This design was run with a modified .lib file in place of the original IHP SG13G2 PDK's. Gate delays, capacitances and power were changed (see the excerpt below), so these are not the results of the original IHP SG13G2. The PDK's .lef, .gds and wire RC files are unchanged.

==> src/rtl/params.sv <==
// Shared widths and types for the multiply-and-add datapath and its inverse.
package params;
  localparam int INPUT_SIZE  = 8;
  localparam int OUTPUT_SIZE = 17;

  typedef enum logic [1:0] {IDLE, SUBTRACT, DIVIDE, DONE} inv_state_t;
  typedef logic [OUTPUT_SIZE-1:0] wide_t;
endpackage

==> src/rtl/div_step.sv <==
// One restoring-division step: shift in a dividend bit, subtract the divisor if it fits.
module div_step #(
  parameter int INPUT_SIZE = 8
) (
  input  logic [INPUT_SIZE:0]   i_rem,
  input  logic                  i_dividend_bit,
  input  logic [INPUT_SIZE-1:0] i_divisor,
  output logic [INPUT_SIZE:0]   o_rem,
  output logic                  o_quot_bit
);
  logic [INPUT_SIZE+1:0] w_shift;
  logic [INPUT_SIZE+1:0] w_sub;

  always_comb begin
    w_shift    = {i_rem, i_dividend_bit};
    w_sub      = w_shift - {2'b00, i_divisor};
    o_quot_bit = (w_shift >= {2'b00, i_divisor});
    // The kept remainder is always below the divisor, so the top bit drops safely.
    o_rem      = o_quot_bit ? w_sub[INPUT_SIZE:0] : w_shift[INPUT_SIZE:0];
  end
endmodule

==> src/rtl/multiply_and_add_inverse.sv <==
// Recovers A = (result - C) / B with remainder using a bit-serial restoring divider.
// Optional MULADD_RANGE_CHECK_EN adds a_overflow (quotient wider than INPUT_SIZE bits).
module multiply_and_add_inverse
  import params::inv_state_t, params::IDLE, params::SUBTRACT, params::DIVIDE, params::DONE;
#(
  parameter int INPUT_SIZE  = params::INPUT_SIZE,
  parameter int OUTPUT_SIZE = params::OUTPUT_SIZE
) (
  input  logic                   clock,
  input  logic                   reset_n,
  // Handshakes: a transfer occurs on a rising edge where valid and ready are both 1;
  // the source holds valid and data stable until then.
  input  logic                   in_valid,
  output logic                   in_ready,
  input  logic [OUTPUT_SIZE-1:0] result,
  input  logic [INPUT_SIZE-1:0]  B,
  input  logic [INPUT_SIZE-1:0]  C,
  output logic                   out_valid,
  input  logic                   out_ready,
  output logic [OUTPUT_SIZE-1:0] A,
  output logic [OUTPUT_SIZE-1:0] remainder,
  output logic                   err_div0,
  output logic                   err_underflow,
`ifdef MULADD_RANGE_CHECK_EN
  output logic                   a_overflow,
`endif
  output inv_state_t             dbg_state
);
  localparam int CNT_W = $clog2(OUTPUT_SIZE);
  localparam int REM_W = INPUT_SIZE + 1;

  inv_state_t             r_state;
  logic [OUTPUT_SIZE-1:0] r_result;
  logic [INPUT_SIZE-1:0]  r_b;
  logic [INPUT_SIZE-1:0]  r_c;
  logic [OUTPUT_SIZE-1:0] r_dividend;
  logic [OUTPUT_SIZE-2:0] r_quot;
  logic [REM_W-1:0]       r_part_rem;
  logic [CNT_W-1:0]       r_cnt;
  logic                   r_in_ready;
  logic                   r_out_valid;
  logic [OUTPUT_SIZE-1:0] r_a;
  logic [OUTPUT_SIZE-1:0] r_remainder;
  logic                   r_err_div0;
  logic                   r_err_underflow;
`ifdef MULADD_RANGE_CHECK_EN
  logic                   r_a_overflow;
`endif

  logic [OUTPUT_SIZE:0]   w_diff;
  logic                   w_borrow;
  logic [REM_W-1:0]       w_step_rem;
  logic                   w_qbit;
  logic [OUTPUT_SIZE-1:0] w_quot_next;

  // One extra bit on the subtraction exposes the borrow for result < C.
  assign w_diff      = {1'b0, r_result} - {{(OUTPUT_SIZE+1-INPUT_SIZE){1'b0}}, r_c};
  assign w_borrow    = w_diff[OUTPUT_SIZE];
  assign w_quot_next = {r_quot, w_qbit};

  div_step #(.INPUT_SIZE(INPUT_SIZE)) u_div_step (
    .i_rem          (r_part_rem),
    .i_dividend_bit (r_dividend[OUTPUT_SIZE-1]),
    .i_divisor      (r_b),
    .o_rem          (w_step_rem),
    .o_quot_bit     (w_qbit)
  );

  always_ff @(posedge clock or negedge reset_n) begin
    if (!reset_n) begin
      r_state         <= IDLE;
      r_result        <= '0;
      r_b             <= '0;
      r_c             <= '0;
      r_dividend      <= '0;
      r_quot          <= '0;
      r_part_rem      <= '0;
      r_cnt           <= '0;
      r_in_ready      <= 1'b1;
      r_out_valid     <= 1'b0;
      r_a             <= '0;
      r_remainder     <= '0;
      r_err_div0      <= 1'b0;
      r_err_underflow <= 1'b0;
`ifdef MULADD_RANGE_CHECK_EN
      r_a_overflow    <= 1'b0;
`endif
    end else begin
      case (r_state)
        IDLE: begin
          if (in_valid && r_in_ready) begin
            r_result        <= result;
            r_b             <= B;
            r_c             <= C;
            r_err_div0      <= 1'b0;
            r_err_underflow <= 1'b0;
            r_in_ready      <= 1'b0;
            r_state         <= SUBTRACT;
          end
        end
        SUBTRACT: begin
          if (w_borrow) begin
            r_err_underflow <= 1'b1;
            r_a             <= '0;
            r_remainder     <= '0;
`ifdef MULADD_RANGE_CHECK_EN
            r_a_overflow    <= 1'b0;
`endif
            r_out_valid     <= 1'b1;
            r_state         <= DONE;
          end else if (r_b == '0) begin
            r_err_div0      <= 1'b1;
            r_a             <= '1;
            r_remainder     <= w_diff[OUTPUT_SIZE-1:0];
`ifdef MULADD_RANGE_CHECK_EN
            r_a_overflow    <= 1'b0;
`endif
            r_out_valid     <= 1'b1;
            r_state         <= DONE;
          end else begin
            r_dividend      <= w_diff[OUTPUT_SIZE-1:0];
            r_part_rem      <= '0;
            r_quot          <= '0;
            r_cnt           <= CNT_W'(OUTPUT_SIZE - 1);
            r_state         <= DIVIDE;
          end
        end
        DIVIDE: begin
          r_dividend <= {r_dividend[OUTPUT_SIZE-2:0], 1'b0};
          r_part_rem <= w_step_rem;
          r_quot     <= w_quot_next[OUTPUT_SIZE-2:0];
          r_cnt      <= r_cnt - CNT_W'(1);
          if (r_cnt == '0) begin
            r_a          <= w_quot_next;
            r_remainder  <= {{(OUTPUT_SIZE-REM_W){1'b0}}, w_step_rem};
`ifdef MULADD_RANGE_CHECK_EN
            r_a_overflow <= |w_quot_next[OUTPUT_SIZE-1:INPUT_SIZE];
`endif
            r_out_valid  <= 1'b1;
            r_state      <= DONE;
          end
        end
        DONE: begin
          if (out_ready) begin
            r_out_valid <= 1'b0;
            r_in_ready  <= 1'b1;
            r_state     <= IDLE;
          end
        end
        default: r_state <= IDLE;
      endcase
    end
  end

  assign in_ready      = r_in_ready;
  assign out_valid     = r_out_valid;
  assign A             = r_a;
  assign remainder     = r_remainder;
  assign err_div0      = r_err_div0;
  assign err_underflow = r_err_underflow;
`ifdef MULADD_RANGE_CHECK_EN
  assign a_overflow    = r_a_overflow;
`endif
  assign dbg_state     = r_state;
endmodule

==> config.mk <==
export PLATFORM = ihp-sg13g2
export DESIGN_NAME = multiply_and_add_inverse
export DESIGN_NICKNAME = d
export VERILOG_FILES = /design/src/rtl/params.sv /design/src/rtl/div_step.sv /design/src/rtl/multiply_and_add_inverse.sv
export SDC_FILE = /design/constraint.sdc
export NUM_CORES = 1
export LEC_CHECK = 0
export ABC_AREA = 1
export BUFFER_PORTS_ARGS = -buffer_cell sg13g2_buf_4
export CAP_MARGIN = 20
export CELL_PAD_IN_SITES_DETAIL_PLACEMENT = 0
export CELL_PAD_IN_SITES_GLOBAL_PLACEMENT = 1
export CORE_MARGIN = 20
export CORE_UTILIZATION = 30
export CTS_CLUSTER_SIZE = 7
export DETAILED_ROUTE_END_ITERATION = 16
export GPL_TIMING_DRIVEN = 0
export LIB_FILES = /design/modified/sg13g2_stdcell_typ_1p20V_25C.lib
export PLACE_DENSITY = 0.54
export SLEW_MARGIN = 20
export SYNTH_ARGS = -nofsm -noshare
export SYNTH_HDL_FRONTEND = slang
export SYNTH_HIERARCHICAL = 1
export SYNTH_SLANG_ARGS = --single-unit
==> constraint.sdc <==
create_clock -name clock -period 2.6 [get_ports clock]
set_clock_uncertainty 0.05 [all_clocks]
set_input_delay 0.13 -clock clock [delete_from_list [all_inputs] [get_ports clock]]
set_output_delay 0.13 -clock clock [all_outputs]
set_load 0.02 [all_outputs]
==> ihp-sg13g2_excerpts/config.mk <==
# From ihp-sg13g2/config.mk (excerpt)
# A value set with ?= is a default, which the design's own settings replace.
export DONT_USE_CELLS += \
sg13g2_lgcp_1 \
sg13g2_sighold \
sg13g2_slgcp_1 \
sg13g2_dfrbp_2
export IO_PLACER_V ?= Metal2
export IO_PLACER_H ?= Metal3
export CORE_MARGIN ?= 17.5
export PLACE_DENSITY ?= 0.65
export MIN_ROUTING_LAYER    ?= Metal2
export MAX_ROUTING_LAYER    ?= Metal5
==> ihp-sg13g2_excerpts/tech.lef <==
# From ihp-sg13g2/lef/sg13g2_tech.lef (excerpt)
LAYER Metal1
  TYPE ROUTING ;
  DIRECTION HORIZONTAL ;
  PITCH 0.42 ;
  WIDTH 0.16 ;
END Metal1
LAYER Metal2
  TYPE ROUTING ;
  DIRECTION VERTICAL ;
  PITCH 0.48 ;
  WIDTH 0.20 ;
END Metal2
LAYER Metal3
  TYPE ROUTING ;
  DIRECTION HORIZONTAL ;
  PITCH 0.42 ;
  WIDTH 0.20 ;
END Metal3
LAYER Metal4
  TYPE ROUTING ;
  DIRECTION VERTICAL ;
  PITCH 0.48 ;
  WIDTH 0.20 ;
END Metal4
LAYER Metal5
  TYPE ROUTING ;
  DIRECTION HORIZONTAL ;
  PITCH 0.42 ;
  WIDTH 0.20 ;
END Metal5
# From ihp-sg13g2/lef/sg13g2_stdcell.lef (excerpt)
SITE CoreSite
  CLASS CORE ;
  SIZE 0.48 BY 3.78 ;
END CoreSite
==> ihp-sg13g2_excerpts/setRC.tcl <==
# From ihp-sg13g2/setRC.tcl (excerpt)
# kohm/um and pF/um, for estimates until the routed wires are extracted.
set_layer_rc -layer Metal2 -resistance 2.53519E-03 -capacitance 1.69121E-04
set_layer_rc -layer Metal3 -resistance 1.54329E-03 -capacitance 1.82832E-04
set_layer_rc -layer Metal4 -resistance 6.31424E-04 -capacitance 1.66454E-04
set_layer_rc -layer Metal5 -resistance 6.84051E-04 -capacitance 8.57431E-05
set_wire_rc -signal -resistance 2.07259E-03 -capacitance 1.73072E-04
set_wire_rc -clock -resistance 2.48603E-03 -capacitance 1.44812E-04
==> ihp-sg13g2_excerpts/modified/cells.lib <==
/* Modified .lib (not the original IHP SG13G2 values) */
/* Excerpt of the modified library that the flow read. It holds, for a selection of cell families,
   the type with the most total area after synthesis of run 1. Some cells of the worst setup path
   after synthesis of run 1 are included. Some of that path's arcs have their delay table, with only
   the index points near the path's slews and loads. Of an arc's conditions, only those that set its
   delay on the path are kept. Further tables are examples, with their first few index points only.
   Everything else is left out. */
/* /design/modified/sg13g2_stdcell_typ_1p20V_25C.lib (modified) */
library (sg13g2_stdcell_typ_1p20V_25C) {
  delay_model : table_lookup;
  capacitive_load_unit (1,pf);
  leakage_power_unit : "1pW";
  time_unit : "1ns";
  voltage_unit : "1V";
  input_threshold_pct_fall : 50;
  input_threshold_pct_rise : 50;
  nom_voltage : 1.2;
  output_threshold_pct_fall : 50;
  output_threshold_pct_rise : 50;
  slew_lower_threshold_pct_fall : 20;
  slew_lower_threshold_pct_rise : 20;
  slew_upper_threshold_pct_fall : 80;
  slew_upper_threshold_pct_rise : 80;
  power_lut_template (POWER_7x7ds1) {
    variable_1 : input_transition_time;
    variable_2 : total_output_net_capacitance;
  }
  lu_table_template (TIMING_DELAY_7x7ds1) {
    variable_1 : input_net_transition;
    variable_2 : total_output_net_capacitance;
  }
  power_lut_template (passive_POWER_7x1ds1) {
    variable_1 : input_transition_time;
  }
  cell (sg13g2_a21oi_1) {
    area : 9.072;
    cell_leakage_power : 216.362;
    pin (Y) {
      direction : "output";
      function : "!((A1*A2)+B1)";
      max_capacitance : 0.3;
      timing () {
        related_pin : "A1";
        timing_sense : negative_unate;
        timing_type : combinational;
        cell_rise (TIMING_DELAY_7x7ds1) {
          index_1 ("0.0186, 0.0966, 0.174");
          index_2 ("0.001, 0.0234, 0.039");
          values ( \
            "0.0877221, 0.334175, 0.502536", \
            "0.135851, 0.394873, 0.564028", \
            "0.162197, 0.445905, 0.617212" \
          );
        }
      }
    }
    pin (A1) {
      direction : "input";
      capacitance : 0.00316462;
    }
    pin (A2) {
      direction : "input";
      capacitance : 0.00320196;
    }
    pin (B1) {
      direction : "input";
      capacitance : 0.0030222;
    }
  }
  cell (sg13g2_and2_1) {
    area : 9.072;
    cell_leakage_power : 206.415;
    pin (X) {
      direction : "output";
      function : "(A*B)";
      max_capacitance : 0.3;
      timing () {
        related_pin : "A";
        timing_sense : positive_unate;
        timing_type : combinational;
        cell_rise (TIMING_DELAY_7x7ds1) {
          index_1 ("0.0186, 0.0966, 0.174");
          index_2 ("0.001, 0.0234");
          values ( \
            "0.116684, 0.237744", \
            "0.173337, 0.296111", \
            "0.210515, 0.334743" \
          );
        }
      }
    }
    pin (A) {
      direction : "input";
      capacitance : 0.00205947;
    }
    pin (B) {
      direction : "input";
      capacitance : 0.00205426;
    }
  }
  cell (sg13g2_buf_16) {
    area : 45.36;
    cell_leakage_power : 2826.2;
    pin (X) {
      direction : "output";
      function : "A";
      max_capacitance : 4.8;
    }
    pin (A) {
      direction : "input";
      capacitance : 0.0197779;
    }
  }
  cell (sg13g2_buf_8) {
    area : 23.5872;
    pin (X) {
      direction : "output";
      function : "A";
      max_capacitance : 2.4;
      timing () {
        related_pin : "A";
        timing_sense : positive_unate;
        timing_type : combinational;
        cell_fall (TIMING_DELAY_7x7ds1) {
          index_1 ("0.0186, 0.0966, 0.174");
          index_2 ("0.001, 0.1872, 0.312");
          values ( \
            "0.0945612, 0.192876, 0.246453", \
            "0.150297, 0.250426, 0.304094", \
            "0.187406, 0.290781, 0.344471" \
          );
        }
      }
    }
    pin (A) {
      direction : "input";
      capacitance : 0.0099363;
    }
  }
  cell (sg13g2_dfrbpq_1) {
    area : 48.9888;
    cell_leakage_power : 668.776;
    pin (Q) {
      direction : "output";
      function : "IQ";
      max_capacitance : 0.3;
      timing () {
        related_pin : "CLK";
        timing_sense : non_unate;
        timing_type : rising_edge;
        cell_fall (TIMING_DELAY_7x7ds1) {
          index_1 ("0.0186, 0.0966");
          index_2 ("0.001, 0.0234");
          values ( \
            "0.217542, 0.294856", \
            "0.270571, 0.348063" \
          );
        }
      }
    }
    pin (CLK) {
      direction : "input";
      capacitance : 0.00232653;
      internal_power () {
        rise_power (passive_POWER_7x1ds1) {
          index_1 ("0.0186, 0.0966, 0.174");
          values ( \
            "0.00784323, 0.00756895, 0.0075877" \
          );
        }
      }
    }
    pin (D) {
      direction : "input";
      capacitance : 0.00119248;
    }
    pin (RESET_B) {
      direction : "input";
      capacitance : 0.00427279;
    }
    ff (IQ,IQN) {
      clear : "RESET_B'";
      clocked_on : "CLK";
      next_state : "D";
    }
  }
  cell (sg13g2_inv_1) {
    area : 5.4432;
    cell_leakage_power : 120.966;
    pin (Y) {
      direction : "output";
      function : "!(A)";
      max_capacitance : 0.3;
      internal_power () {
        related_pin : "A";
        rise_power (POWER_7x7ds1) {
          index_1 ("0.0186, 0.0966, 0.174");
          index_2 ("0.001, 0.0234");
          values ( \
            "0.00153355, 0.00197206", \
            "0.0015331, 0.00172796", \
            "0.00171841, 0.0016717" \
          );
        }
      }
    }
    pin (A) {
      direction : "input";
      capacitance : 0.00226529;
    }
  }
  cell (sg13g2_inv_16) {
    area : 34.4736;
    pin (Y) {
      direction : "output";
      function : "!(A)";
      max_capacitance : 4.8;
      timing () {
        related_pin : "A";
        timing_sense : negative_unate;
        timing_type : combinational;
        cell_fall (TIMING_DELAY_7x7ds1) {
          index_1 ("0.0186, 0.0966, 0.174");
          index_2 ("0.001, 0.3744");
          values ( \
            "0.0300709, 0.120581", \
            "0.0550704, 0.192663", \
            "0.0678744, 0.246808" \
          );
        }
      }
    }
    pin (A) {
      direction : "input";
      capacitance : 0.0343971;
    }
  }
  cell (sg13g2_mux2_1) {
    area : 18.144;
    cell_leakage_power : 485.288;
    pin (X) {
      direction : "output";
      function : "(!S*A0)+(S*A1)";
      max_capacitance : 0.3;
      timing () {
        related_pin : "A0";
        timing_sense : positive_unate;
        timing_type : combinational;
        cell_rise (TIMING_DELAY_7x7ds1) {
          index_1 ("0.0186, 0.0966");
          index_2 ("0.001, 0.0234");
          values ( \
            "0.100314, 0.189982", \
            "0.145406, 0.235497" \
          );
        }
      }
    }
    pin (A0) {
      direction : "input";
      capacitance : 0.0030308;
    }
    pin (A1) {
      direction : "input";
      capacitance : 0.00314422;
    }
    pin (S) {
      direction : "input";
      capacitance : 0.00550484;
    }
  }
  cell (sg13g2_nand2_1) {
    area : 7.2576;
    cell_leakage_power : 108.869;
    pin (Y) {
      direction : "output";
      function : "!(A*B)";
      max_capacitance : 0.3;
      timing () {
        related_pin : "A";
        timing_sense : negative_unate;
        timing_type : combinational;
        cell_rise (TIMING_DELAY_7x7ds1) {
          index_1 ("0.0186, 0.0966");
          index_2 ("0.001, 0.0234");
          values ( \
            "0.0370303, 0.141582", \
            "0.0712401, 0.211106" \
          );
        }
      }
    }
    pin (A) {
      direction : "input";
      capacitance : 0.00259734;
    }
    pin (B) {
      direction : "input";
      capacitance : 0.00268031;
    }
  }
  cell (sg13g2_nor2_1) {
    area : 7.2576;
    cell_leakage_power : 155.067;
    pin (Y) {
      direction : "output";
      function : "!(A+B)";
      max_capacitance : 0.3;
      internal_power () {
        related_pin : "B";
        rise_power (POWER_7x7ds1) {
          index_1 ("0.0186, 0.0966, 0.174");
          index_2 ("0.001, 0.0234, 0.039");
          values ( \
            "0.00180351, 0.00214083, 0.00214286", \
            "0.00173615, 0.00193633, 0.001965", \
            "0.00186057, 0.00191847, 0.00193384" \
          );
        }
      }
    }
    pin (A) {
      direction : "input";
      capacitance : 0.00240214;
    }
    pin (B) {
      direction : "input";
      capacitance : 0.00230606;
    }
  }
  cell (sg13g2_nor2b_2) {
    area : 12.7008;
    pin (Y) {
      direction : "output";
      function : "!(A+!B_N)";
      max_capacitance : 0.6;
      timing () {
        related_pin : "A";
        timing_sense : negative_unate;
        timing_type : combinational;
        cell_rise (TIMING_DELAY_7x7ds1) {
          index_1 ("0.0186, 0.0966");
          index_2 ("0.001, 0.0468, 0.078");
          values ( \
            "0.0334869, 0.181941, 0.28023", \
            "0.0559228, 0.220445, 0.318887" \
          );
        }
      }
    }
    pin (A) {
      direction : "input";
      capacitance : 0.0044806;
    }
    pin (B_N) {
      direction : "input";
      capacitance : 0.00211757;
    }
  }
  cell (sg13g2_o21ai_1) {
    area : 9.072;
    cell_leakage_power : 220.354;
    pin (Y) {
      direction : "output";
      function : "!((A1+A2)*B1)";
      max_capacitance : 0.3;
      timing () {
        related_pin : "A1";
        timing_sense : negative_unate;
        timing_type : combinational;
        cell_rise (TIMING_DELAY_7x7ds1) {
          index_1 ("0.0186, 0.0966, 0.174");
          index_2 ("0.001, 0.0234, 0.039");
          values ( \
            "0.120983, 0.404765, 0.599081", \
            "0.17258, 0.463418, 0.658246", \
            "0.20613, 0.513615, 0.709156" \
          );
        }
      }
    }
    pin (A1) {
      direction : "input";
      capacitance : 0.00306811;
    }
    pin (A2) {
      direction : "input";
      capacitance : 0.00303995;
    }
    pin (B1) {
      direction : "input";
      capacitance : 0.00292076;
    }
  }
  cell (sg13g2_xnor2_1) {
    area : 14.5152;
    cell_leakage_power : 463.545;
    pin (Y) {
      direction : "output";
      function : "!(A^B)";
      max_capacitance : 0.3;
      timing () {
        related_pin : "A";
        timing_sense : positive_unate;
        timing_type : combinational;
        when : "B";
        cell_fall (TIMING_DELAY_7x7ds1) {
          index_1 ("0.0186, 0.0966");
          index_2 ("0.001, 0.0234");
          values ( \
            "0.115333, 0.272079", \
            "0.172909, 0.329984" \
          );
        }
      }
    }
    pin (A) {
      direction : "input";
      capacitance : 0.00432878;
    }
    pin (B) {
      direction : "input";
      capacitance : 0.003918;
    }
  }
}
(results with the modified .lib)
Use of the excerpt's cells after synthesis of run 1
{"cell_type": "dfrbpq_1", "count": 120, "total_area_um2": 5878.7}
{"cell_type": "nor2_1", "count": 226, "total_area_um2": 1640.2}
{"cell_type": "inv_1", "count": 124, "total_area_um2": 675.0}
{"cell_type": "nor2b_2", "count": 41, "total_area_um2": 520.7}
{"cell_type": "mux2_1", "count": 20, "total_area_um2": 362.9}
{"cell_type": "buf_16", "count": 5, "total_area_um2": 226.8}
{"cell_type": "buf_8", "count": 9, "total_area_um2": 212.3}
{"cell_type": "nand2_1", "count": 25, "total_area_um2": 181.4}
{"cell_type": "o21ai_1", "count": 18, "total_area_um2": 163.3}
{"cell_type": "xnor2_1", "count": 8, "total_area_um2": 116.1}
{"cell_type": "a21oi_1", "count": 11, "total_area_um2": 99.8}
{"cell_type": "inv_16", "count": 1, "total_area_um2": 34.5}
{"cell_type": "and2_1", "count": 2, "total_area_um2": 18.1}
{"cell_type": "types not in the excerpt (16)", "count": 228, "total_area_um2": 2394.9}
{"cell_type": "total", "count": 838, "total_area_um2": 12524.7}

Worst setup path after synthesis of run 1, arc by arc
Ideal clock, no wire load.
{"block": "synth_launch", "kind": "register to register", "launch_clock_arrival_ns": 0.0000}
{"cell_type": "dfrbpq_1", "pins": "CLK->Q", "edges": "rise->fall", "input_transition_ns": 0.0000, "load_pF": 0.0093, "cell_delay_ns": 0.2335, "out_arrival_ns": 0.2335}
{"cell_type": "xnor2_1", "pins": "A->Y", "edges": "fall->fall", "input_transition_ns": 0.0539, "load_pF": 0.0051, "cell_delay_ns": 0.1699, "out_arrival_ns": 0.4033}
{"cell_type": "nor2b_2", "pins": "B_N->Y", "edges": "fall->fall", "input_transition_ns": 0.0877, "load_pF": 0.0066, "cell_delay_ns": 0.1200, "out_arrival_ns": 0.5233}
{"cell_type": "nor2b_2", "pins": "A->Y", "edges": "fall->rise", "input_transition_ns": 0.0325, "load_pF": 0.0069, "cell_delay_ns": 0.0570, "out_arrival_ns": 0.5803}
{"cell_type": "nor2b_2", "pins": "A->Y", "edges": "rise->fall", "input_transition_ns": 0.0532, "load_pF": 0.0088, "cell_delay_ns": 0.0437, "out_arrival_ns": 0.6240}
{"cell_type": "nor3_2", "pins": "C->Y", "edges": "fall->rise", "input_transition_ns": 0.0348, "load_pF": 0.0092, "cell_delay_ns": 0.0967, "out_arrival_ns": 0.7207}
{"cell_type": "nor3_2", "pins": "C->Y", "edges": "rise->fall", "input_transition_ns": 0.1046, "load_pF": 0.0066, "cell_delay_ns": 0.0593, "out_arrival_ns": 0.7800}
{"cell_type": "nor2b_2", "pins": "A->Y", "edges": "fall->rise", "input_transition_ns": 0.0500, "load_pF": 0.0092, "cell_delay_ns": 0.0704, "out_arrival_ns": 0.8504}
{"cell_type": "nor3_2", "pins": "C->Y", "edges": "rise->fall", "input_transition_ns": 0.0666, "load_pF": 0.0155, "cell_delay_ns": 0.0618, "out_arrival_ns": 0.9123}
{"cell_type": "nor2b_2", "pins": "A->Y", "edges": "fall->rise", "input_transition_ns": 0.0651, "load_pF": 0.0146, "cell_delay_ns": 0.0939, "out_arrival_ns": 1.0062}
{"cell_type": "nor3_2", "pins": "C->Y", "edges": "rise->fall", "input_transition_ns": 0.0920, "load_pF": 0.0098, "cell_delay_ns": 0.0619, "out_arrival_ns": 1.0681}
{"cell_type": "buf_8", "pins": "A->X", "edges": "fall->fall", "input_transition_ns": 0.0480, "load_pF": 0.0245, "cell_delay_ns": 0.1281, "out_arrival_ns": 1.1962}
{"cell_type": "nor3_2", "pins": "C->Y", "edges": "fall->rise", "input_transition_ns": 0.0386, "load_pF": 0.0201, "cell_delay_ns": 0.1519, "out_arrival_ns": 1.3481}
{"cell_type": "buf_16", "pins": "A->X", "edges": "rise->rise", "input_transition_ns": 0.1778, "load_pF": 0.0772, "cell_delay_ns": 0.2020, "out_arrival_ns": 1.5501}
{"cell_type": "inv_16", "pins": "A->Y", "edges": "rise->fall", "input_transition_ns": 0.0597, "load_pF": 0.0656, "cell_delay_ns": 0.0632, "out_arrival_ns": 1.6133}
{"cell_type": "buf_16", "pins": "A->X", "edges": "fall->fall", "input_transition_ns": 0.0426, "load_pF": 0.0439, "cell_delay_ns": 0.1233, "out_arrival_ns": 1.7366}
{"cell_type": "nor2_2", "pins": "A->Y", "edges": "fall->rise", "input_transition_ns": 0.0374, "load_pF": 0.0045, "cell_delay_ns": 0.0609, "out_arrival_ns": 1.7975}
{"cell_type": "nor2_2", "pins": "B->Y", "edges": "rise->fall", "input_transition_ns": 0.0425, "load_pF": 0.0012, "cell_delay_ns": 0.0282, "out_arrival_ns": 1.8257}
{"block": "synth_capture", "t_arrival_ns": 1.8257, "required_ns": 2.3812, "path_slack_ns": 0.5556}

(results with the modified .lib)
==> impl_results.md, run 1 <==
- Fraction of the mapped netlist area in compound gates: ~2.3%
- Worst hold path type: input port to asynchronous set/reset pin
- Yosys cell types: 29
- Achievable Freq: about 400 MHz
- Core area: just over 40000 µm²
- CTS sink cnt: 120
- Yosys top cell by area: dfrbpq_1
- Status: finished, violations left
- Final Hold Viols: 0
- Max-slew headroom: a little over four fifths
- Max-fanout violation count: 1
- Required time of the critical path: 3.03 ns
- Dpl hpwl: roughly 20000 µm
- Main combinational cell family by area after synthesis: simple AND/OR/NAND/NOR gates
- Root buf cell: buf_8
- Vias: between 5000 and 6000
- CP Class: flop to flop
- DIE AREA: slightly below 60000 µm²
- Num ports: a little under 80
- Cell Area, Synth: between 10000 and 15000 µm²
- Final Wtd Congestion: between 0.4 and 0.5
- Die Height: roughly 240 µm
- Setup violators final: 0
- Critical Path Source Type: flop
- DP Area: 13970 µm²
- Gate Count Post-Synth: roughly 840
- Number of global-route vias before repair: between 5000 and 6000
- Largest net degree at the start of global routing: 17
- Tightest Pin Transition: around 0.38 ns
- H-Tree Depth: 5
- Row cnt: 53
- Period utilization: 95.32%
- R2R depth: 22
- DRT iter0 DRCs: 137
- Synth Warn #: 4
- Top post-synthesis cells by area: dfrbpq_1, nor2_1, nor2_2
- CTS tree: built
- Fin area: 16630 µm²
- Reg2reg start: r_c[1]$_DFFE_PN0P_
- Gr ovfl total: 0
- Pre-antenna DRT Iters: 4
- Routed wire length: ~26000 µm
- DRC: 0
- Minimum clock period: 2.478 ns
- Remaining antenna violation count after routing: 0
- Sequential share of the synthesized area: 46.94%
- Worst Path Arrival: 2.91 ns
- Simple-gate share of the synthesized area: 35.93%
- Area delta synth->final: 32.77%
- Vias/cell: between 5 and 6
- Top cell type's share of synthesized area: 46.94%
- Worst-path clk slew: 0.04 ns
- Initial antenna violation count: 0
- Peak fanout along the critical path: 8
- Global-route wire length before repair: 40300 µm
- Yosys reg bits: 120
- Post-synthesis xor/xnor area fraction: 1.043%
- Port bufs: 76
- Max Cap Violations: 0
- Diodes inserted: 0
- Global Route Usage Sum: under 10%
- Avg WL per Cell: 24.49 µm
- Reg2reg setup slack: between 0.1 and 0.15 ns
- Die Wd: approximately 240 µm
- Syn Nets: around 880
- Max Buffers Root-to-Sink: 3
- Layout cell share with drive strength beyond 1: a little under a third
- Mux cell area share after synthesis: under 10%
- Crit. End Element: flop
- Synth top cells by count: nor2_1, inv_1, dfrbpq_1
- Failing checks: max-fanout violations
- Top_reg_cell synth: dfrbpq_1
- Tap cells: 0
- RSZ-0062 raised after global routing: true
- Crit Reg-Reg Endpoint: remainder[9]$_DFFE_PN0P_
- Fin nets: approximately 1100
- Slew Viols, Final: 0
- Initial core utilization: 30.65%
- Clock Latency Late Sink: 0.65 ns
- CTS Buf Count: 49
- Avg Inst Size Synth: ~15 µm²
- Top-count cell post-synth: nor2_1
==> flip-flops by register name, summed over array words and instances (netlist names) <==
signal	flops
r_result	17
dbg_state	2
r_dividend	17
err_div0	1
r_quot	16
r_part_rem	9
r_b	8
out_valid	1
remainder	17
in_ready	1
r_c	8
err_underflow	1
A	17
r_cnt	5
==> timing repair <==
action | 4_1_cts | 5_1_grt
setup buffers | 7 | 18
resized for setup | 27 | 43
endpoints found under the setup margin | 69 | 68
pin swaps | 4 | 13
endpoints found under the hold margin | 36 | 0
gates cloned | 0 | 0
hold buffers | 35 | 0
==> worst max-delay path, cell delays in order, from the launching register on <==
cell and delay [ns]:
dfrbpq_2 0.27, inv_4 0.05, nor2_2 0.04, nor2_2 0.06
nor2_2 0.05, nor2b_2 0.08, nor2b_2 0.05, nor2b_2 0.06
nor2b_2 0.05, nor3_2 0.13, nor3_2 0.07, nor2b_2 0.09
nor3_2 0.06, nor2b_2 0.10, nor3_2 0.07, buf_8 0.17
nor3_2 0.14, buf_8 0.22, inv_16 0.08, buf_16 0.13
buf_16 0.12, nor2_2 0.12, nor2_2 0.05
==> per-layer routing <==
layer / global-route usage (%) / wire, µm / part of all wire (%) / vias to the layer above
Metal5: 0 / 0 / 0 / -
Metal4: 0 / 221 / 0.84 / 0
Metal3: 10.83 / 13070 / 50 / 27
Metal2: 13.52 / 13040 / 50 / 2375
Metal1: - / - / - / 3073
==> area by class of cell <==
class                   count  area, µm²
flip-flops and latches    120       5888
multi-input cells         555       5313
inverters                 136      831.0
clock buffers              57       1562
repair buffers            182       2524
fillers                  2602      24240
plain buffers              25      511.7
==> how the worst max path moves through the flow <==
stage | from | endpoint | slack (ns) | cells after the start
5_1_grt | r_c[7]$_DFFE_PN0P_ | remainder[12]$_DFFE_PN0P_ | -0.11 | 14
4_1_cts | r_result[1]$_DFFE_PN0P_ | remainder[9]$_DFFE_PN0P_ | -0.02 | 22
2_1_floorplan | r_c[2]$_DFFE_PN0P_ | remainder[14]$_DFFE_PN0P_ | 0.56 | 17
3_3_place_gp | dbg_state[1]$_DFFE_PN0P_ | remainder[9]$_DFFE_PN0P_ | 0.02 | 13
3_5_place_dp | dbg_state[1]$_DFFE_PN0P_ | remainder[9]$_DFFE_PN0P_ | -1.10 | 15
6_report | r_c[1]$_DFFE_PN0P_ | remainder[9]$_DFFE_PN0P_ | 0.12 | 22
==> placed cells by master, fill, tap and decap left out, types with 4 or more instances in the layout <==
master,Yosys,routed
buf_2,1,4
nor2_1,226,221
nor2b_2,41,41
nor2b_1,53,53
o21ai_1,18,18
xnor2_1,8,8
nor3_2,18,18
nor2_2,96,101
dfrbpq_1,120,115
nand2b_1,5,5
a21oi_1,11,10
buf_4,2,81
inv_4,2,5
inv_1,124,123
buf_16,5,25
dlygate4sd3_1,0,35
dfrbpq_2,0,5
buf_1,10,69
mux2_1,20,20
buf_8,9,50
inv_2,7,5
nor3_1,23,23
nand2_1,25,25
==> per-stage QoR <==
| step | TNS [ns] | std cells | setup WS (ns) | util [%] | hold WS (ns) |
|---|---|---|---|---|---|
| 2_1_floorplan | 0 | 838 | 0.5556 | - | 0.2168 |
| 3_3_place_gp | 0 | 914 | 0.02082 | 33.35 | 0.3491 |
| 3_5_place_dp | -34.82 | 961 | -1.097 | 34.18 | 0.3496 |
| 4_1_cts | -0.02027 | 1058 | -0.02027 | 39.59 | 0.01992 |
| 5_1_grt | -1.014 | 1075 | -0.1083 | 40.69 | 0.01447 |
| 6_report | 0 | 1075 | 0.1218 | 40.69 | 0.01525 |
==> cells by family after synthesis <==
group / count (synthesis)
multiplexers: 20
flip-flops: 120
AO/OA/AOI/OAI: 31
buffers and inverters: 163
AND/OR/NAND/NOR: 495
XOR/XNOR: 9
Power of run 1 is left out: the tool's default activity adds up to more than one toggle a clock period on the data nets, which glitch-free logic cannot reach.
==> run 2, diff against run 1 <==
Settings changed: CORE_UTILIZATION 30 to 47, PLACE_DENSITY 0.54 to 0.8.
(results with the modified .lib)
==> run 2 against run 1 <==
Net effect: the run still ends with max-fanout violations unresolved; via count up 3.7%; sequential share of layout area up 0.30 points; utilization up 23 points; count of clock-buffer cells in the layout unchanged; die area down 31%.
==> impl_results.md, run 2 (synthesis gave the netlist of run 1 again) <==
- Status: finished, violations left
- Failing checks: max-fanout violations
- Reg2reg setup slack: ~0.16 ns
- Critical Path Source Type: flop
- Initial core utilization: between 40% and 50%
- H-Tree Depth: 5
- Worst Path Arrival: around 2.9 ns
- CTS Buf Count: just under 50
- Most frequent cells in the layout: nor2_1, inv_1, dfrbpq_1
- Initial antenna violation count: 0
- Final Hold Viols: 0
- Metal3 Routed Length: 10700 µm
- DP Cell Count: roughly 960
- Setup violators final: 0
- Max Buffers Root-to-Sink: 3
- Vias/cell: 5.277
- Crit path largest cell delay: about 0.25 ns
- Crit Reg-Reg Endpoint: remainder[1]$_DFFE_PN0P_
- Crit path launch: r_c[1]$_DFFE_PN0P_
- Max-fanout violation count: 1
- CP Class: flop to flop
- DRC: 0
- Largest net degree at the start of global routing: 17
- CP endpoint: remainder[1]$_DFFE_PN0P_
- Row cnt: between 40 and 50
- Gr ovfl total: 0
- Final Wtd Congestion: between 0.5 and 0.6
- Buffers and inverters on the worst path: 6
- Crit path depth: 22
- Required time of the critical path: just over 3 ns
- Dpl hpwl: ~19000 µm
- Crit. End Element: flop
- R2R depth: 22
- Avg WL per Cell: ~23 µm
- Tightest Pin Transition: about 0.37 ns
- Die Wd: between 200 and 250 µm
- CTS sink cnt: 120
- Worst-path clk slew: 0.04 ns
- Peak fanout along the critical path: 8
- Diodes inserted: 0
- Max-slew headroom: approximately 85%
- Reg2reg start: r_c[1]$_DFFE_PN0P_
- Delay-heaviest family, CP: simple AND/OR/NAND/NOR gates
- DRT Metal2 WL: 13250 µm
- DIE AREA: 41310 µm²
- Fillers: 1313
- DRT iter0 DRCs: 235
- Die Height: 203.2 µm
- Hold_sp: B[4]
- Port bufs: 76
- Minimum clock period: ~2.4 ns
- Global Route Usage Sum: between 8 and 9%
- Routed wl Metal4: between 400 and 500 µm
- Most common cell on crit path: nor2b_2
- Global-route wire length before repair: around 39000 µm
- Core area: about 26000 µm²
- Layout cell share with drive strength beyond 1: 31.13%
- Number of global-route vias before repair: 5964
- Area delta synth->final: 31.59%
- Slew Viols, Final: 0
- Tap cells: 0
- Fin nets: 1107
- Vias: 5678
- Max Cap Violations: 0
- Most common cell after layout, fill and taps aside: nor2_1
- CP Cell Sequence: inv_2 > nor2_2 > nor2_2 > nor2_2 > nor2b_2 > nor2b_2 > nor2b_2 > nor2b_2 > nor3_2 > nor3_2 > nor2b_2 > nor3_2 > nor2b_2 > nor3_2 > buf_8 > nor3_2 > buf_8 > inv_16 > buf_1 > buf_1 > nor2_1 > nor2_1
- Slowest cell on the critical path: dfrbpq_1
- CTS tree: built
- Period utilization: between 90% and 100%
- Achievable Freq: 410.2 MHz
- Remaining antenna violation count after routing: 0
- Num ports: 77
- Post-route insts no fill: approximately 1100
- Routed wire length: around 24000 µm
- Worst hold path type: input port to flop
- Clock Latency Late Sink: around 0.63 ns
- Total negative slack: 0 ns
- Root buf cell: buf_8
- Pre-antenna DRT Iters: 4
[run 2: changes by cell type in the layout (fill, tap and decap cells not counted), moves of 2 or more]
cell     delta
buf_16      -5
nor2_1      +4
nor2_2      -4
a21oi_1     -2
a21oi_2     +2
buf_8       +2
inv_4       -2
[run 2: worst min-delay path by stage]
| stage | to | slack, ns | cells past startpoint |
|---|---|---|---|
| detailed placement | A[10]$_DFFE_PN0P_ | 0.35 | 2 |
| floorplan | A[0]$_DFFE_PN0P_ | 0.22 | 0 |
| finish | r_b[4]$_DFFE_PN0P_ | 0.30 | 3 |
| CTS | r_result[12]$_DFFE_PN0P_ | 0.27 | 3 |
| global placement | r_dividend[11]$_DFFE_PN0P_ | 0.35 | 2 |
| global route | r_b[4]$_DFFE_PN0P_ | 0.27 | 3 |
[run 2: worst reg2reg max path: cells and delay by family (launching register included)]
kind	cells	stage delay, ns
flip-flops	1	0.25
AND/OR/NAND/NOR	16	1.19
buffers and inverters	6	0.80
[run 2: per-stage QoR]
step	util [%]	hold WS [ns]	instance area (µm²)	worst slack (ns)
2_1_floorplan	-	0.2168	12520	0.5556
3_3_place_gp	52.75	0.3504	13630	0.1537
3_5_place_dp	54.07	0.3487	13970	-0.8014
4_1_cts	63.04	0.2738	16280	0.001301
5_1_grt	63.80	0.2721	16480	-0.007754
6_report	63.80	0.3021	16480	0.1622
[run 2: timing repair]
| item | 4_1_cts | 5_1_grt |
|---|---|---|
| setup buffers | 14 | 15 |
| resized for setup | 25 | 29 |
| pin swaps | 4 | 9 |
| hold buffers | 36 | 0 |
| endpoints found under the hold margin | 38 | 0 |
| endpoints found under the setup margin | 69 | 74 |
[run 2: layout make-up]
cell class	count	area (µm²)	share of cell area (%)
buffer	25	489.9	2.972
multi-input combinational	555	5309	32.21
inverter	136	821.9	4.987
clock buffer	57	1562	9.478
timing repair buffer	183	2413	14.64
sequential	120	5886	35.71
[run 2: routing by layer]
layer | share of wire, % | GRT usage, % | vias up
Metal1 | - | - | 3084
Metal2 | 54 | 19.94 | 2516
Metal3 | 44 | 12.89 | 78
Metal5 | 0 | 0 | -
Metal4 | 1.8 | 0.1380 | 0
Power of run 2 is left out for the same reason.
==> run 3, diff against run 2 <==
Settings changed: PLACE_DENSITY 0.8 to 0.79.
(results with the modified .lib)
==> run 3 against run 2 <==
Net effect: the flow still finishes with violations (max-fanout violations); register-to-register slack about the same; utilization increased by 0.54 points; via count is 0.46% lower; sequential share of layout area decreased by 0.30 points; die area unchanged; largest cell class unchanged; final cell count increased by 0.46%; non-clock buffer count grew 5; critical endpoint is now remainder[16]$_DFFE_PN0P_.
==> impl_results.md, run 3 (synthesis gave the netlist of run 1 again) <==
- Status: finished, violations left
- Failing checks: max-fanout violations
- Worst Path Arrival: 2.88 ns
- Crit path largest cell delay: 0.28 ns
- Port bufs: 76
- Remaining antenna violation count after routing: 0
- Max-fanout violation count: 1
- Initial antenna violation count: 0
- DRT iter0 DRCs: about 220
- Row cnt: 42
- Max Buffers Root-to-Sink: 3
- Gr ovfl total: 0
- Worst-path clk slew: 0.04 ns
- Final Hold Viols: 0
- RSZ-0062 raised after global routing: true
- Crit Reg-Reg Endpoint: remainder[16]$_DFFE_PN0P_
- Die Wd: between 200 and 250 µm
- Required time of the critical path: ~3 ns
- Hold_sp: result[12]
- Total negative slack: 0 ns
- Num ports: 77
- Layout cell share with drive strength beyond 1: around 31%
- Die Height: 203.2 µm
- Dpl ws: -0.9159 ns
- Initial core utilization: 48.48%
- CTS Buf Count: just under 50
- Largest net degree at the start of global routing: 17
- Final Worst Setup Slack: between 0.1 and 0.15 ns
- Area delta synth->final: 32.71%
- Core area: ~26000 µm²
- Vias/cell: 5.228
- Most frequent cells in the layout: nor2_1, inv_1, dfrbpq_1
- Reg2reg start: r_result[1]$_DFFE_PN0P_
- WHS Path Cells: 3
- Fin nets: about 1100
- Number of global-route vias before repair: between 6000 and 7000
- Dpl hpwl: about 19000 µm
- Tightest Pin Transition: between 0.3 and 0.4 ns
- Vias: approximately 5700
- Period utilization: 94.29%
- Final Wtd Congestion: 0.5391
- Slew Viols, Final: 0
- Global Route Usage Sum: around 8.1%
- Minimum clock period: 2.451 ns
- Peak fanout along the critical path: 8
- Root buf cell: buf_8
- R2R depth: 24
- Reg area: between 5000 and 6000 µm²
- Pre-antenna DRT Iters: 4
- Hold EP: r_result[12]$_DFFE_PN0P_
- Diodes inserted: 0
- Fillers: 1313
- Max Cap Violations: 0
- CTS sink cnt: 120
- Setup violators final: 0
- Worst hold path type: input port to flop
- CTS tree: built
- Global-route wire length before repair: 39240 µm
- Slowest cell on the critical path: dfrbpq_2
- Fin area: 16620 µm²
- Routed wire length: 24690 µm
- Tap cells: 0
- Multi-input gate area: between 5000 and 6000 µm²
- Reg2reg setup slack: roughly 0.15 ns
- DIE AREA: just over 40000 µm²
- CP Cell Sequence: inv_4 > nor2_2 > nor2_2 > nor2_2 > nor2b_2 > nor2b_2 > nor2b_2 > nor2b_2 > nor3_2 > nor3_2 > nor2b_2 > nor3_2 > nor2b_2 > buf_8 > buf_16 > nor2_2 > buf_8 > buf_16 > inv_8 > buf_16 > nor2_2 > nor4_2 > nor2_1 > inv_1
- DP Area: between 10000 and 15000 µm²
- DRC: 0
- Max-slew headroom: between 80% and 90%
- Delay-heaviest family, CP: simple AND/OR/NAND/NOR gates
- CP Class: flop to flop
- Avg WL per Cell: 22.84 µm
- Critical Path Source Type: flop
- Crit. End Element: flop
- H-Tree Depth: 5
- Most common cell after layout, fill and taps aside: nor2_1
- Most common cell on crit path: nor2b_2
- Achievable Freq: approximately 410 MHz
- Clock Latency Late Sink: ~0.64 ns
- Buffers and inverters on the worst path: 8
## run 3: cell count changes in the layout (fill, tap and decap cells not counted)
cell    previous run  this run
buf_1             70        74
buf_16            20        24
buf_8             52        48
inv_2              6         4
buf_2              5         6
inv_4              3         4
inv_8              2         3
## run 3: final cells by class
type,instances,area share (%)
Buffer,26,3.089
Sequential cell,120,35.41
Multi-Input combinational cell,555,31.94
Timing Repair Buffer,187,15.13
Inverter,136,5.032
Clock buffer,57,9.399
## run 3: layer usage
layer / vias to the layer above / global-route usage (%) / routed length [µm]
Metal1: 3101 / - / -
Metal2: 2498 / 20.39 / 13650
Metal3: 53 / 12.91 / 10830
Metal4: 0 / 0 / 208
Metal5: - / 0 / 0
## run 3: worst max path at each step
stage                                      to                startpoint  slack, ns  cells past startpoint
floorplan           remainder[14]$_DFFE_PN0P_        r_c[2]$_DFFE_PN0P_       0.56                     17
global placement    remainder[11]$_DFFE_PN0P_  dbg_state[1]$_DFFE_PN0P_       0.16                     12
detailed placement   remainder[2]$_DFFE_PN0P_  dbg_state[1]$_DFFE_PN0P_      -0.92                     15
CTS                  remainder[1]$_DFFE_PN0P_        r_b[0]$_DFFE_PN0P_       0.01                     23
global route         remainder[0]$_DFFE_PN0P_        r_c[1]$_DFFE_PN0P_      -0.02                     21
finish              remainder[16]$_DFFE_PN0P_   r_result[1]$_DFFE_PN0P_       0.15                     24
## run 3: stage by stage
| stage | std cells | util [%] | hold WS (ns) |
|---|---|---|---|
| 3_3_place_gp | 914 | 52.75 | 0.3504 |
| 6_report | 1081 | 64.34 | 0.3043 |
| 4_1_cts | 1068 | 63.08 | 0.2771 |
| 2_1_floorplan | 838 | - | 0.2168 |
| 3_5_place_dp | 962 | 54.10 | 0.3551 |
| 5_1_grt | 1081 | 64.34 | 0.2744 |
## run 3: what timing repair did
action,CTS,global route
endpoints found under the setup margin,69,71
setup buffers,14,17
hold buffers,36,0
resized for setup,26,33
hold endpoints to repair,38,0
pin swaps,3,11
## run 3: worst reg2reg max path, stage delays in order (launching register included)
cell and delay, ns:
dfrbpq_2 0.28, inv_4 0.05, nor2_2 0.04, nor2_2 0.06, nor2_2 0.05, nor2b_2 0.07, nor2b_2 0.05, nor2b_2 0.06
nor2b_2 0.05, nor3_2 0.13, nor3_2 0.08, nor2b_2 0.09, nor3_2 0.06, nor2b_2 0.10, buf_8 0.15, buf_16 0.11
nor2_2 0.04, buf_8 0.14, buf_16 0.12, inv_8 0.05, buf_16 0.11, nor2_2 0.04, nor4_2 0.18, nor2_1 0.07
inv_1 0.05
Power of run 3 is left out for the same reason.
